<file path="src/rtl/perf_counter_bank_if.sv">
// rtl/perf_counter_bank_if.sv - CPU data-port bundle between the lc3b core and the counter bank
interface perf_counter_bank_if;
  logic [15:0] mem_address;
  logic        mem_read;
  logic        mem_write;
  logic [15:0] mem_wdata;
  logic        counter_hit;
  logic        counter_resp;
  logic [15:0] counter_rdata;

  modport master (
    output mem_address, mem_read, mem_write, mem_wdata,
    input  counter_hit, counter_resp, counter_rdata
  );

  modport slave (
    input  mem_address, mem_read, mem_write, mem_wdata,
    output counter_hit, counter_resp, counter_rdata
  );
endinterface

</file>
<file path="src/rtl/perf_counter_bank.sv">
// rtl/perf_counter_bank.sv - memory-mapped event counter bank with shadowed 32-bit reads
// PERF_SNAPSHOT_EN adds a per-channel snapshot bank (CTRL bit3 SNAP, bit4 USE_SNAP).
module perf_counter_bank #(
  parameter int          NUM_CH    = 16,
  parameter int          CNT_WIDTH = 16,
  parameter logic [15:0] BASE_ADDR = 16'hFFC0,
  parameter bit          SATURATE  = 1'b0
) (
  input  logic              clk_i,
  input  logic              reset_i,
  input  logic [NUM_CH-1:0] event_inc_i,
  perf_counter_bank_if.slave bus
);
  localparam logic [15:0]          CTRL_OFF = 16'(2 * NUM_CH);
  localparam logic [15:0]          OVF_OFF  = 16'(2 * NUM_CH + 1);
  localparam logic [CNT_WIDTH-1:0] CNT_MAX  = '1;

  logic [15:0]          offset;
  logic                 hit, rd_en, wr_en, ctrl_wr, ovf_wr, clr_all, cnt_en;
  logic [CNT_WIDTH-1:0] cnt_q [NUM_CH];
  logic [CNT_WIDTH-1:0] cnt_d [NUM_CH];
  logic [31:0]          cnt_w [NUM_CH];
  logic [NUM_CH-1:0]    ovf_q, ovf_d, ovf_set;
  logic                 en_q, en_d, freeze_q, freeze_d;
  logic                 resp_q, resp_d;
  logic [15:0]          shadow_q, shadow_d, rdata_q, rdata_d, ctrl_rd;

`ifdef PERF_SNAPSHOT_EN
  logic [CNT_WIDTH-1:0] snap_q [NUM_CH];
  logic [CNT_WIDTH-1:0] snap_d [NUM_CH];
  logic [31:0]          snap_w [NUM_CH];
  logic                 use_snap_q, use_snap_d;
`endif

  // Offset wraps modulo 2^16, so addresses below the base fall outside the window.
  always_comb begin
    offset  = bus.mem_address - BASE_ADDR;
    hit     = (offset <= OVF_OFF);
    wr_en   = bus.mem_write && hit;
    rd_en   = bus.mem_read && !bus.mem_write && hit;
    ctrl_wr = wr_en && (offset == CTRL_OFF);
    ovf_wr  = wr_en && (offset == OVF_OFF);
    clr_all = ctrl_wr && bus.mem_wdata[2];
    cnt_en  = en_q && !freeze_q;
  end

  always_comb begin
    for (int c = 0; c < NUM_CH; c++) begin
      cnt_w[c] = 32'(cnt_q[c]);
    end
  end

  always_comb begin
    ovf_set = '0;
    for (int c = 0; c < NUM_CH; c++) begin
      cnt_d[c] = cnt_q[c];
      if (clr_all) begin
        cnt_d[c] = '0;
      end else if (wr_en && (offset == 16'(2 * c))) begin
        cnt_d[c] = CNT_WIDTH'({cnt_w[c][31:16], bus.mem_wdata});
      end else if (wr_en && (offset == 16'(2 * c + 1))) begin
        // Truncation drops the high half entirely in 16-bit builds.
        cnt_d[c] = CNT_WIDTH'({bus.mem_wdata, cnt_w[c][15:0]});
      end else if (event_inc_i[c] && cnt_en) begin
        if (cnt_q[c] == CNT_MAX) begin
          ovf_set[c] = 1'b1;
          cnt_d[c]   = SATURATE ? CNT_MAX : '0;
        end else begin
          cnt_d[c] = cnt_q[c] + CNT_WIDTH'(1);
        end
      end
    end
  end

  always_comb begin
    en_d     = en_q;
    freeze_d = freeze_q;
    if (ctrl_wr) begin
      en_d     = bus.mem_wdata[0];
      freeze_d = bus.mem_wdata[1];
    end
    if (clr_all) begin
      ovf_d = '0;
    end else begin
      ovf_d = ovf_q;
      if (ovf_wr) begin
        ovf_d = ovf_q & ~bus.mem_wdata[NUM_CH-1:0];
      end
      ovf_d = ovf_d | ovf_set;
    end
    ctrl_rd = {14'd0, freeze_q, en_q};
`ifdef PERF_SNAPSHOT_EN
    use_snap_d = use_snap_q;
    if (ctrl_wr) begin
      use_snap_d = bus.mem_wdata[4];
    end
    ctrl_rd[4] = use_snap_q;
`endif
  end

`ifdef PERF_SNAPSHOT_EN
  // Snapshot captures the registered counts, i.e. before this edge's increments.
  always_comb begin
    for (int c = 0; c < NUM_CH; c++) begin
      snap_w[c] = 32'(snap_q[c]);
      snap_d[c] = (ctrl_wr && bus.mem_wdata[3]) ? cnt_q[c] : snap_q[c];
    end
  end
`endif

  always_comb begin
    resp_d   = rd_en;
    rdata_d  = rdata_q;
    shadow_d = shadow_q;
    if (rd_en) begin
      rdata_d = '0;
      for (int c = 0; c < NUM_CH; c++) begin
        if (offset == 16'(2 * c)) begin
          rdata_d  = cnt_w[c][15:0];
          shadow_d = cnt_w[c][31:16];
`ifdef PERF_SNAPSHOT_EN
          if (use_snap_q) rdata_d = snap_w[c][15:0];
`endif
        end else if (offset == 16'(2 * c + 1)) begin
          rdata_d = shadow_q;
`ifdef PERF_SNAPSHOT_EN
          if (use_snap_q) rdata_d = snap_w[c][31:16];
`endif
        end
      end
      if (offset == CTRL_OFF) rdata_d = ctrl_rd;
      if (offset == OVF_OFF)  rdata_d = 16'(ovf_q);
    end
  end

  always_ff @(posedge clk_i) begin
    if (reset_i) begin
      cnt_q    <= '{default: '0};
      ovf_q    <= '0;
      en_q     <= 1'b1;
      freeze_q <= 1'b0;
      shadow_q <= '0;
      rdata_q  <= '0;
      resp_q   <= 1'b0;
`ifdef PERF_SNAPSHOT_EN
      snap_q     <= '{default: '0};
      use_snap_q <= 1'b0;
`endif
    end else begin
      cnt_q    <= cnt_d;
      ovf_q    <= ovf_d;
      en_q     <= en_d;
      freeze_q <= freeze_d;
      shadow_q <= shadow_d;
      rdata_q  <= rdata_d;
      resp_q   <= resp_d;
`ifdef PERF_SNAPSHOT_EN
      snap_q     <= snap_d;
      use_snap_q <= use_snap_d;
`endif
    end
  end

  assign bus.counter_hit   = hit;
  assign bus.counter_resp  = resp_q;
  assign bus.counter_rdata = rdata_q;
endmodule

</file>
<file path="src/flat_wrapper.sv">
// flat-port wrapper written by rule: the top's interface ports become plain ports
module perf_counter_bank_flat 
#(
  parameter int          NUM_CH    = 16,
  parameter int          CNT_WIDTH = 16,
  parameter logic [15:0] BASE_ADDR = 16'hFFC0,
  parameter bit          SATURATE  = 1'b0
)
  (clk_i, reset_i, event_inc_i, bus_mem_address, bus_mem_read, bus_mem_write, bus_mem_wdata, bus_counter_hit, bus_counter_resp, bus_counter_rdata);
  perf_counter_bank_if bus_i ();
  input  logic clk_i;
  input  logic reset_i;
  input  logic [NUM_CH-1:0] event_inc_i;
  input wire logic [$bits(bus_i.mem_address)-1:0] bus_mem_address;
  input wire logic [$bits(bus_i.mem_read)-1:0] bus_mem_read;
  input wire logic [$bits(bus_i.mem_write)-1:0] bus_mem_write;
  input wire logic [$bits(bus_i.mem_wdata)-1:0] bus_mem_wdata;
  output wire logic [$bits(bus_i.counter_hit)-1:0] bus_counter_hit;
  output wire logic [$bits(bus_i.counter_resp)-1:0] bus_counter_resp;
  output wire logic [$bits(bus_i.counter_rdata)-1:0] bus_counter_rdata;
  assign bus_i.mem_address = bus_mem_address;
  assign bus_i.mem_read = bus_mem_read;
  assign bus_i.mem_write = bus_mem_write;
  assign bus_i.mem_wdata = bus_mem_wdata;
  assign bus_counter_hit = bus_i.counter_hit;
  assign bus_counter_resp = bus_i.counter_resp;
  assign bus_counter_rdata = bus_i.counter_rdata;
  perf_counter_bank #(.NUM_CH(NUM_CH), .CNT_WIDTH(CNT_WIDTH), .BASE_ADDR(BASE_ADDR), .SATURATE(SATURATE)) u_core (.clk_i(clk_i), .reset_i(reset_i), .event_inc_i(event_inc_i), .bus(bus_i));
endmodule
</file>
<file path="config.mk">
export PLATFORM = ihp-sg13g2
export DESIGN_NAME = perf_counter_bank_flat
export DESIGN_NICKNAME = d
export VERILOG_FILES = /design/src/rtl/perf_counter_bank_if.sv /design/src/rtl/perf_counter_bank.sv /design/src/flat_wrapper.sv
export SDC_FILE = /design/constraint.sdc
export NUM_CORES = 1
export LEC_CHECK = 0
export BUFFER_PORTS_ARGS = -buffer_cell sg13g2_buf_2
export CORE_ASPECT_RATIO = 0.6
export CORE_MARGIN = 22
export CORE_UTILIZATION = 50
export DETAILED_ROUTE_END_ITERATION = 8
export HOLD_SLACK_MARGIN = 0.12
export PLACE_DENSITY = 0.67
export SLEW_MARGIN = 0
export SYNTH_ARGS = -nofsm -noshare
export SYNTH_HDL_FRONTEND = slang
export SYNTH_SLANG_ARGS = --single-unit
export TNS_END_PERCENT = 100
</file>
<file path="constraint.sdc">
create_clock -name clk_i -period 2 [get_ports clk_i]
set_input_delay 0.4 -clock clk_i [delete_from_list [all_inputs] [get_ports clk_i]]
set_output_delay 0.4 -clock clk_i [all_outputs]
set_load 0.1 [all_outputs]
</file>
Word level (Yosys, flattened, before mapping). Index checks and enable logic that the tools add are counted.

Register bits: 307. Input bits: 52.

Order comparisons: 1. Eq/ne operators: 65. Add/subtract/negate cells: 17. Bitwise logic cells: 3. Multiplexer cells: 196. Reduce and logical (&&, ||, !) cells: 93.

Operators by type and width (count): $mux W16 (116); $add A16 B1 Y16 const B (16); $eq A16 B16 Y1 const B (16); $eq A16 B5 Y1 const B (16); $eq A16 B4 Y1 const B (8); $mux W1 (80); $eq A16 B3 Y1 const B (4); $logic_and A1 B1 Y1 (55); $reduce_and A2 Y1 (17); $eq A16 B2 Y1 const B (2); $eq A16 B6 Y1 const B (2); $ne A2 B1 Y1 const B (16); $reduce_bool A2 Y1 (16); $and A16 B16 Y16 (1); $eq A16 B1 Y1 const B (1); $le A16 B6 Y1 const B (1); $logic_not A16 Y1 (1); $not A16 Y16 (1); $or A16 B16 Y16 (1); $reduce_bool A16 Y1 (1); $sub A16 B16 Y16 const B (1); $logic_not A1 Y1 (2); $reduce_or A2 Y1 (1).

Depth between registers and ports, before layout. Gate-level depths: netlist of the first run.

Depth in word-level cells: 36. Depth in mapped cells: 12. Depth with buffers taken out: 6.

Worst setup path after synthesis of the first run. OpenSTA, ideal clock, no wires.

Path type: in2out. From: input port bus_mem_address[15]. To: output port bus_counter_hit. Stages on the path: 5. Arrival: 1.473 ns. Data required time: 1.600 ns. Path slack: 0.127 ns. Cell sequence: and4_1 > buf_2 > nand3_1 > buf_1 > nor2_1.

Cells in the longest elaborated chain, start to end: 2.

RTL lines: from (decl) (line flat_wrapper.sv:14) `input wire logic [$bits(bus_i.mem_address)-1:0] bus_mem_address;`; $sub A16 B16 Y16 (line perf_counter_bank.sv:37) `offset = bus.mem_address - BASE_ADDR;`; $le A16 B6 Y1 (line perf_counter_bank.sv:38) `hit = (offset <= OVF_OFF);`; to (decl) (line flat_wrapper.sv:18) `output wire logic [$bits(bus_i.counter_hit)-1:0] bus_counter_hit;`.

No other way between the ends.

Final worst setup path of the first run.
From: input port bus_mem_address[3]. To: register u_core.cnt_q[17] (netlist name).

Cells in the longest elaborated chain, start to end: 6. Elaborated cells between the ends (all ways): 15. Those cells by class: add/sub: 1; order compare: 1; eq/ne: 4; mux: 1; reduce/logical: 8.

RTL lines: $sub A16 B16 Y16 * (line perf_counter_bank.sv:37); $le A16 B6 Y1 (line perf_counter_bank.sv:38); $logic_and A1 B1 Y1 (line perf_counter_bank.sv:39) `wr_en = bus.mem_write && hit;`; $logic_and A1 B1 Y1, on equally long branches (line perf_counter_bank.sv:61, perf_counter_bank.sv:41, perf_counter_bank.sv:59); $ne A2 B1 Y1 (no line), or another cell as far along; $reduce_and A2 Y1 (no line) / $reduce_or A2 Y1 (equally long branches); to (signal assigned) (line perf_counter_bank.sv:150) `cnt_q <= cnt_d;`; to (decl) (line perf_counter_bank.sv:20) `logic [CNT_WIDTH-1:0] cnt_q [NUM_CH];`.

Every way passes the cells marked *; elsewhere a longest branch is shown, timed or not. A chain may end at the register's enable or synchronous reset.

==> results of run 1 <==
==> metrics by stage <==
| step | area (um^2) | total power, W | std cells |
|---|---|---|---|
| 6_report | 49320 | 0.01444 | 3752 |
| 2_1_floorplan | 45460 | 0.008509 | 3549 |
| 4_1_cts | 49310 | 0.01438 | 3752 |
| 3_3_place_gp | 47040 | 0.008839 | 3701 |
| 5_1_grt | 49320 | 0.01468 | 3752 |
| 3_5_place_dp | 47040 | 0.008850 | 3702 |
==> cell usage in the layout, fill, tap and decap left out, drive strengths merged <==
cell	n
a21o	41
a21oi	283
a221oi	53
a22oi	104
and2	85
and3	32
and4	33
buf	735
dfrbpq	291
inv	124
mux2	69
mux4	3
nand2	221
nand2b	52
nand3	204
nand3b	37
nand4	117
nor2	234
nor2b	26
nor3	130
nor4	121
o21ai	429
or2	12
or3	6
or4	9
tiehi	291
xnor2	10
==> layer usage <==
layer,track usage,share of wire,vias up
Metal5,0.02147,0.046,-
Metal4,0.01930,0.10,363
Metal3,0.3048,0.49,2191
Metal2,0.3206,0.36,12620
Metal1,-,-,12390
==> power groups by stage <==
stage | registers (W) | logic [W] | clock network [W]
2_1_floorplan | 0.00801 | 0.000499 | 0
3_3_place_gp | 0.00806 | 0.000783 | 0
3_5_place_dp | 0.00806 | 0.000792 | 0
4_1_cts | 0.00799 | 0.000795 | 0.00559
5_1_grt | 0.00800 | 0.000877 | 0.00581
6_report | 0.00800 | 0.000833 | 0.00561
==> synth_stat cells, drive strengths merged <==
library cell / instances / area [um^2]
nor4: 121 / 1568
a21oi: 283 / 2605
and4: 33 / 479.0
dfrbpq: 291 / 14260
nor2b: 26 / 235.9
nand4: 117 / 1274
xnor2: 10 / 145.2
nand3b: 37 / 469.9
a221oi: 53 / 769.3
nand3: 204 / 1851
nand2b: 52 / 471.7
or4: 9 / 130.6
and2: 85 / 771.1
mux4: 3 / 114.3
a21o: 41 / 520.7
mux2: 69 / 1252
o21ai: 429 / 3892
or3: 6 / 76.20
and3: 32 / 406.4
or2: 12 / 108.9
nor2: 234 / 1749
nor3: 130 / 1245
tiehi: 1 / 7.258
inv: 124 / 676.8
buf: 532 / 5527
nand2: 221 / 1622
a22oi: 104 / 1128
==> worst min-delay path by stage <==
| stage | slack [ns] | startpoint | depth (start not counted) | end |
|---|---|---|---|---|
| 3_5_place_dp | 0.30 | u_core.ovf_q[1] | 2 | u_core.ovf_q[1] |
| 6_report | 0.31 | reset_i | 2 | u_core.freeze_q |
| 4_1_cts | 0.25 | reset_i | 2 | u_core.freeze_q |
| 3_3_place_gp | 0.29 | u_core.ovf_q[14] | 2 | u_core.ovf_q[14] |
| 5_1_grt | 0.26 | reset_i | 2 | u_core.freeze_q |
| 2_1_floorplan | 0.27 | u_core.cnt_q[105] | 2 | u_core.cnt_q[105] |
==> timing repair <==
action                                  4_1_cts  5_1_grt
setup buffers                                 0        0
endpoints found under the setup margin        0        1
hold buffers                                  0        0
gates resized for setup                       0        1
==> cells by family after synthesis <==
| kind of cell | count (synthesis) | share of synthesized area |
|---|---|---|
| mux | 72 | 0.03152 |
| flops | 291 | 0.3288 |
| simple gates | 1319 | 0.2874 |
| compound gates | 910 | 0.2057 |
| other cells | 1 | 0.0001674 |
| buf+inv | 656 | 0.1431 |
| xor+xnor | 10 | 0.003348 |
==> registers in the layout, indices dropped and copies added, names as in the netlist <==
signal,count
u_core.cnt_q,256
u_core.ovf_q,16
u_core.freeze_q,1
u_core.en_q,1
u_core.bus.counter_rdata,16
u_core.bus.counter_resp,1
==> critical path, delay by kind of cell <==
family	cells	cell delay, ns
buffers and inverters	5	0.71
muxes	1	0.11
and+or+nand+nor	5	0.87
==> layout make-up <==
class                   instances  area share
multi-input cells            2311      0.4642
flip-flops and latches        291      0.2891
repair buffers                685      0.1442
clock buffers                  50     0.04599
tie cells                     291     0.04283
inverters                     124     0.01372
==> impl_metrics.json, run 1 <==
{
  "remaining_drc_errors": 0,
  "critPathLaunch": "bus_mem_address[3]",
  "fmax_mhz": 518.2,
  "rrSetupSlack_ns": 0.16,
  "drv_fanout": 0,
  "crit_type": "in -> reg",
  "critical_path.max_fanout": 8,
  "via_per_inst": 7.345,
  "grt_pass1_vias": 26220,
  "n_fill_cell": 4882,
  "cts_sinks": 291,
  "crit_path_start_kind": "input port",
  "r2r_start": "u_core.freeze_q",
  "peakVddDrop_mv": 6.993,
  "power_density_nw_per_um2": 292.8,
  "clk_path_buf_depth": 3,
  "hold_path_class": "in -> reg",
  "slowest_stage": "nand4_1",
  "rows": 60,
  "cts-root-buf": "buf_16",
  "slew_violations": 0,
  "io_pins": 70,
  "grt_overflow": 0,
  "status": "complete, no violations",
  "synth_cells": 3259,
  "first_pass_iters": 6,
  "die_width_um": 424.2,
  "antenna_found_initial": 0,
  "synth_area_um2": 43360,
  "dp_hpwl_mm": 123.8,
  "ys_ff_latch": 291,
  "wl_metal3_mm": 74.47,
  "path_cells": "buf_2 -> buf_1 -> nand2_1 -> buf_1 -> nor4_2 -> nand4_1 -> buf_4 -> buf_2 -> nand4_1 -> mux2_1 -> nand2_1",
  "io_buffers": 69,
  "holdWs_ns": 0.3055,
  "num-nets-final": 3802,
  "relSlewSlack": 0.8186,
  "gp_congestion": 0.7822,
  "cap_violations": 0,
  "intPower_w": 0.01182,
  "area_delta_synth_final_pct": 13.75,
  "fin_skew_ns": 0.006759,
  "fin_crit_ns": 1.930,
  "wl_per_cell_um": 40.39,
  "n_antenna_cell": 0,
  "die_h_um": 272.1,
  "grt_max_degree": 9,
  "core_um2": 86110,
  "rsz0062_at_grt": "false",
  "comb_power_share": 0.058,
  "wl_metal4_mm": 15.18,
  "routed_wl_mm": 151.6,
  "vias": 27560,
  "cp.arrival_ns": 2.09,
  "power_switching_share": 0.1812,
  "worstPathRequired_ns": 2.16,
  "synth_warnings": 1,
  "finalCritPeriodShare": 0.9648,
  "p_seq_frac": 0.554,
  "cts_buffers": 46,
  "final_antenna_net_count": 0,
  "setup_viol_count_final": 0,
  "drive_gt1_frac": 0.1194,
  "yosysSeqAreaShare": 0.3288,
  "p_leak_nw": 2539,
  "r2r_end": "u_core.cnt_q[107]",
  "gr-usage-all-layers": 0.1666,
  "ys_types": 37,
  "crit_end": "u_core.cnt_q[17]",
  "clkPwrFrac": 0.388,
  "taps": 0,
  "syn-mean-instance-area_um2": 13.30,
  "finalHoldViolCount": 0,
  "p_switching_w": 0.002617,
  "reg2reg_depth": 8,
  "drt-metal2-wl_mm": 54.93,
  "clock_latency_ns": 0.28,
  "final_core_util": 0.5727,
  "critical-path-max-stage-delay_ns": 0.31,
  "end_kind": "flip-flop",
  "dieArea_um2": 115400,
  "start_util": 0.5035,
  "cts-htree-levels": 3,
  "setup_slack_ns": 0.07040,
  "grt_pass1_wl_mm": 212.4,
  "multi_input_area_um2": 22890,
  "dpl_worst_slack_ns": -0.1932,
  "clkTransAtPathRegs_ns": 0.03,
  "drtIter0Drc": 2834,
  "tritoncts": "done",
  "finalSetupTns_ns": 0,
  "worst_pin_slew_ns": 0.4549,
  "regArea_um2": 14260
}
Note: power is estimated with default switching activity, not from simulation.
==> run 2, diff against run 1 <==
ABC_AREA = 1   (was not set)
MAX_ROUTING_LAYER = Metal4   (was not set)
PLACE_DENSITY = 0.68   (was 0.67)
clock period = 1.8 ns   (was 2 ns; I/O delays follow)
==> impl_metrics.json, run 2 <==
{
  "synth_largest_area_cell": "dfrbpq_1",
  "synth_cells": 3076,
  "n_fill_cell": 3761,
  "multi_input_area_um2": 20750,
  "syn-mean-instance-area_um2": 12.58,
  "remaining_drc_errors": 0,
  "num-nets-final": 4072,
  "clkPwrFrac": 0.367,
  "routed_wl_mm": 137.5,
  "grt_pass1_wl_mm": 187.9,
  "ys_top_cells_by_count": "a21oi_1, nand2_1, nor2_1, o21ai_1, inv_1",
  "critical-path-max-stage-delay_ns": 0.18,
  "yosysSeqAreaShare": 0.3683,
  "synth_most_common_cell": "a21oi_1",
  "final_antenna_net_count": 0,
  "finalSetupTns_ns": -16.83,
  "power.total_w": 0.01705,
  "grt_pass1_vias": 24120,
  "io_buffers": 69,
  "fmax_mhz": 514.9,
  "wl_per_cell_um": 34.20,
  "finalCritPeriodShare": 1.079,
  "start_util": 0.5093,
  "fin_skew_ns": 0.008025,
  "die_h_um": 259.5,
  "drt-metal2-wl_mm": 52.33,
  "relSlewSlack": 0.7728,
  "cts-htree-levels": 3,
  "path_cells": "buf_16 -> nand2_2 -> nor2b_2 -> nand4_1 -> buf_4 -> nand2_2 -> nand2_2 -> buf_2 -> buf_2 -> nor3_2 -> nand2_2 -> a21oi_2 -> buf_8 -> buf_8 -> o21ai_1 -> a21oi_1",
  "dp_cells": 3822,
  "cap_violations": 0,
  "worstPathRequired_ns": 1.94,
  "crit_type": "in -> reg",
  "layout_commonest_cell": "buf_1",
  "core_um2": 76000,
  "drive_gt1_frac": 0.2389,
  "hold_path_class": "reg -> reg",
  "peakVddDrop_mv": 9.501,
  "ys_ff_latch": 291,
  "worst_pin_slew_ns": 0.5696,
  "top_register": "u_core.cnt_q",
  "wl_metal4_mm": 12.50,
  "vias": 26090,
  "critical_path.max_fanout": 8,
  "hold_buffers": 0,
  "first_pass_iters": 6,
  "crit_buf_inv": 6,
  "gp_congestion": 0.8485,
  "p_seq_frac": 0.537,
  "ys_top_cells_by_area": "dfrbpq_1, a21oi_1, o21ai_1",
  "metal2_usage": 0.3101,
  "wl_metal3_mm": 72.72,
  "via_per_inst": 6.487,
  "setup_slack_ns": -0.1420,
  "drtIter0Drc": 2817,
  "synth_top_area_frac": 0.3683,
  "synthFlopType": "dfrbpq_1",
  "use_metal4": 0.004895,
  "slew_violations": 0,
  "clkTransAtPathRegs_ns": 0.03,
  "cts-root-buf": "buf_16",
  "taps": 0,
  "regArea_um2": 14260,
  "p_switching_w": 0.003335,
  "area_delta_synth_final_pct": 35.42,
  "status": "finished with violations",
  "clock_latency_ns": 0.28,
  "rsz0062_at_grt": "true",
  "gr-usage-all-layers": 0.2183,
  "power_switching_share": 0.1956,
  "n_antenna_cell": 0,
  "ys_types": 36,
  "dieArea_um2": 104600,
  "dp_hpwl_mm": 107.6,
  "io_pins": 70,
  "cp_common_cell": "nand2_2",
  "synth_warnings": 1,
  "cts_sinks": 291,
  "largest_register_ffs": 256,
  "comb_power_share": 0.096,
  "violations": "setup timing",
  "intPower_w": 0.01371,
  "cp.arrival_ns": 2.08,
  "rows": 56,
  "instances_no_fill": 4022,
  "holdWs_ns": 0.2979,
  "clk_path_buf_depth": 3,
  "grt_max_degree": 9,
  "p_leak_nw": 1855,
  "cts_buffers": 46,
  "crit_path_start_kind": "input port",
  "most-common-layout-cells": "buf_1, o21ai_1, a21oi_1",
  "die_width_um": 403.2,
  "fin_crit_ns": 1.942,
  "dpl_worst_slack_ns": -0.6812,
  "drv_fanout": 0,
  "grt.busiest_layer": "Metal3",
  "setup_viol_count_final": 272,
  "crit_family": "simple AND/OR/NAND/NOR gates",
  "tritoncts": "done",
  "antenna_found_initial": 0,
  "power_density_nw_per_um2": 325.2,
  "grt_util_metal3": 0.3144,
  "slowest_stage": "nand4_1",
  "grt_overflow": 0,
  "finalHoldViolCount": 0,
  "synth_area_um2": 38710,
  "end_kind": "flip-flop"
}
run 2: changes by cell type after synthesis, moves of 73 or more:
| cell | delta |
|---|---|
| a21oi_1 | +136 |
| and2_1 | -73 |
| buf_1 | -148 |
| buf_2 | -83 |
| inv_1 | +175 |
| nand2_1 | +193 |
| nand4_1 | -78 |
| nor2_1 | +148 |
| nor4_1 | -74 |
run 2: worst paths after layout:
check,end,start,slack [ns],cells past startpoint
setup / recovery,u_core.cnt_q[99],bus_mem_address[8],-0.14,16
setup reg to reg,u_core.ovf_q[14],u_core.cnt_q[16],-0.02,10
hold reg to reg,u_core.cnt_q[136],u_core.cnt_q[136],0.30,2
hold / removal,u_core.cnt_q[136],u_core.cnt_q[136],0.30,2
run 2: kinds of logic (layout without fill, tap and decap cells):
logic type | after synthesis | in the layout | synth area share
simple gates | 1283 | 1283 | 0.2793
compound gates | 866 | 866 | 0.2114
buf+inv | 601 | 1257 | 0.1282
flops | 291 | 291 | 0.3683
xor+xnor | 34 | 34 | 0.01275
other cells | 1 | 291 | 0.0001875
run 2: worst register-to-register path, delay by kind of cell (launching register included):
family             cells  stage delay (ns)
and+or+nand+nor        9             1.32
AOI/OAI and AO/OA      1             0.12
DFF                    1             0.25
run 2: metal layers:
metal,vias up,part of all wire
Metal1,12030,-
Metal2,12090,0.38
Metal3,1970,0.53
Metal4,0,0.091
Metal5,-,0
run 2: timing repair:
action	in CTS	in global routing
pin swaps	22	163
setup buffers	30	143
endpoints found under the setup margin	289	287
gates resized for setup	65	463
run 2: power groups by stage:
| stage | logic, W | clock network, W | registers (W) |
|---|---|---|---|
| 4_1_cts | 0.00131 | 0.00618 | 0.00914 |
| 3_3_place_gp | 0.00124 | 0 | 0.00920 |
| 6_report | 0.00164 | 0.00625 | 0.00915 |
| 2_1_floorplan | 0.000855 | 0 | 0.00912 |
| 3_5_place_dp | 0.00128 | 0 | 0.00921 |
| 5_1_grt | 0.00173 | 0.00642 | 0.00916 |
run 2: area by class of cell:
cell class,instances,share of cell area
multi-input combinational,2183,0.3959
sequential,291,0.2721
timing repair buffer,886,0.2108
clock buffer,50,0.04326
tie,291,0.04029
inverter,321,0.03773
run 2: stage by stage:
| step | util | cell area (um^2) |
|---|---|---|
| floorplan | - | 41580 |
| global route | 0.6897 | 52420 |
| finish | 0.6897 | 52420 |
| detailed placement | 0.5990 | 45530 |
| global placement | 0.5989 | 45520 |
| CTS | 0.6370 | 48420 |
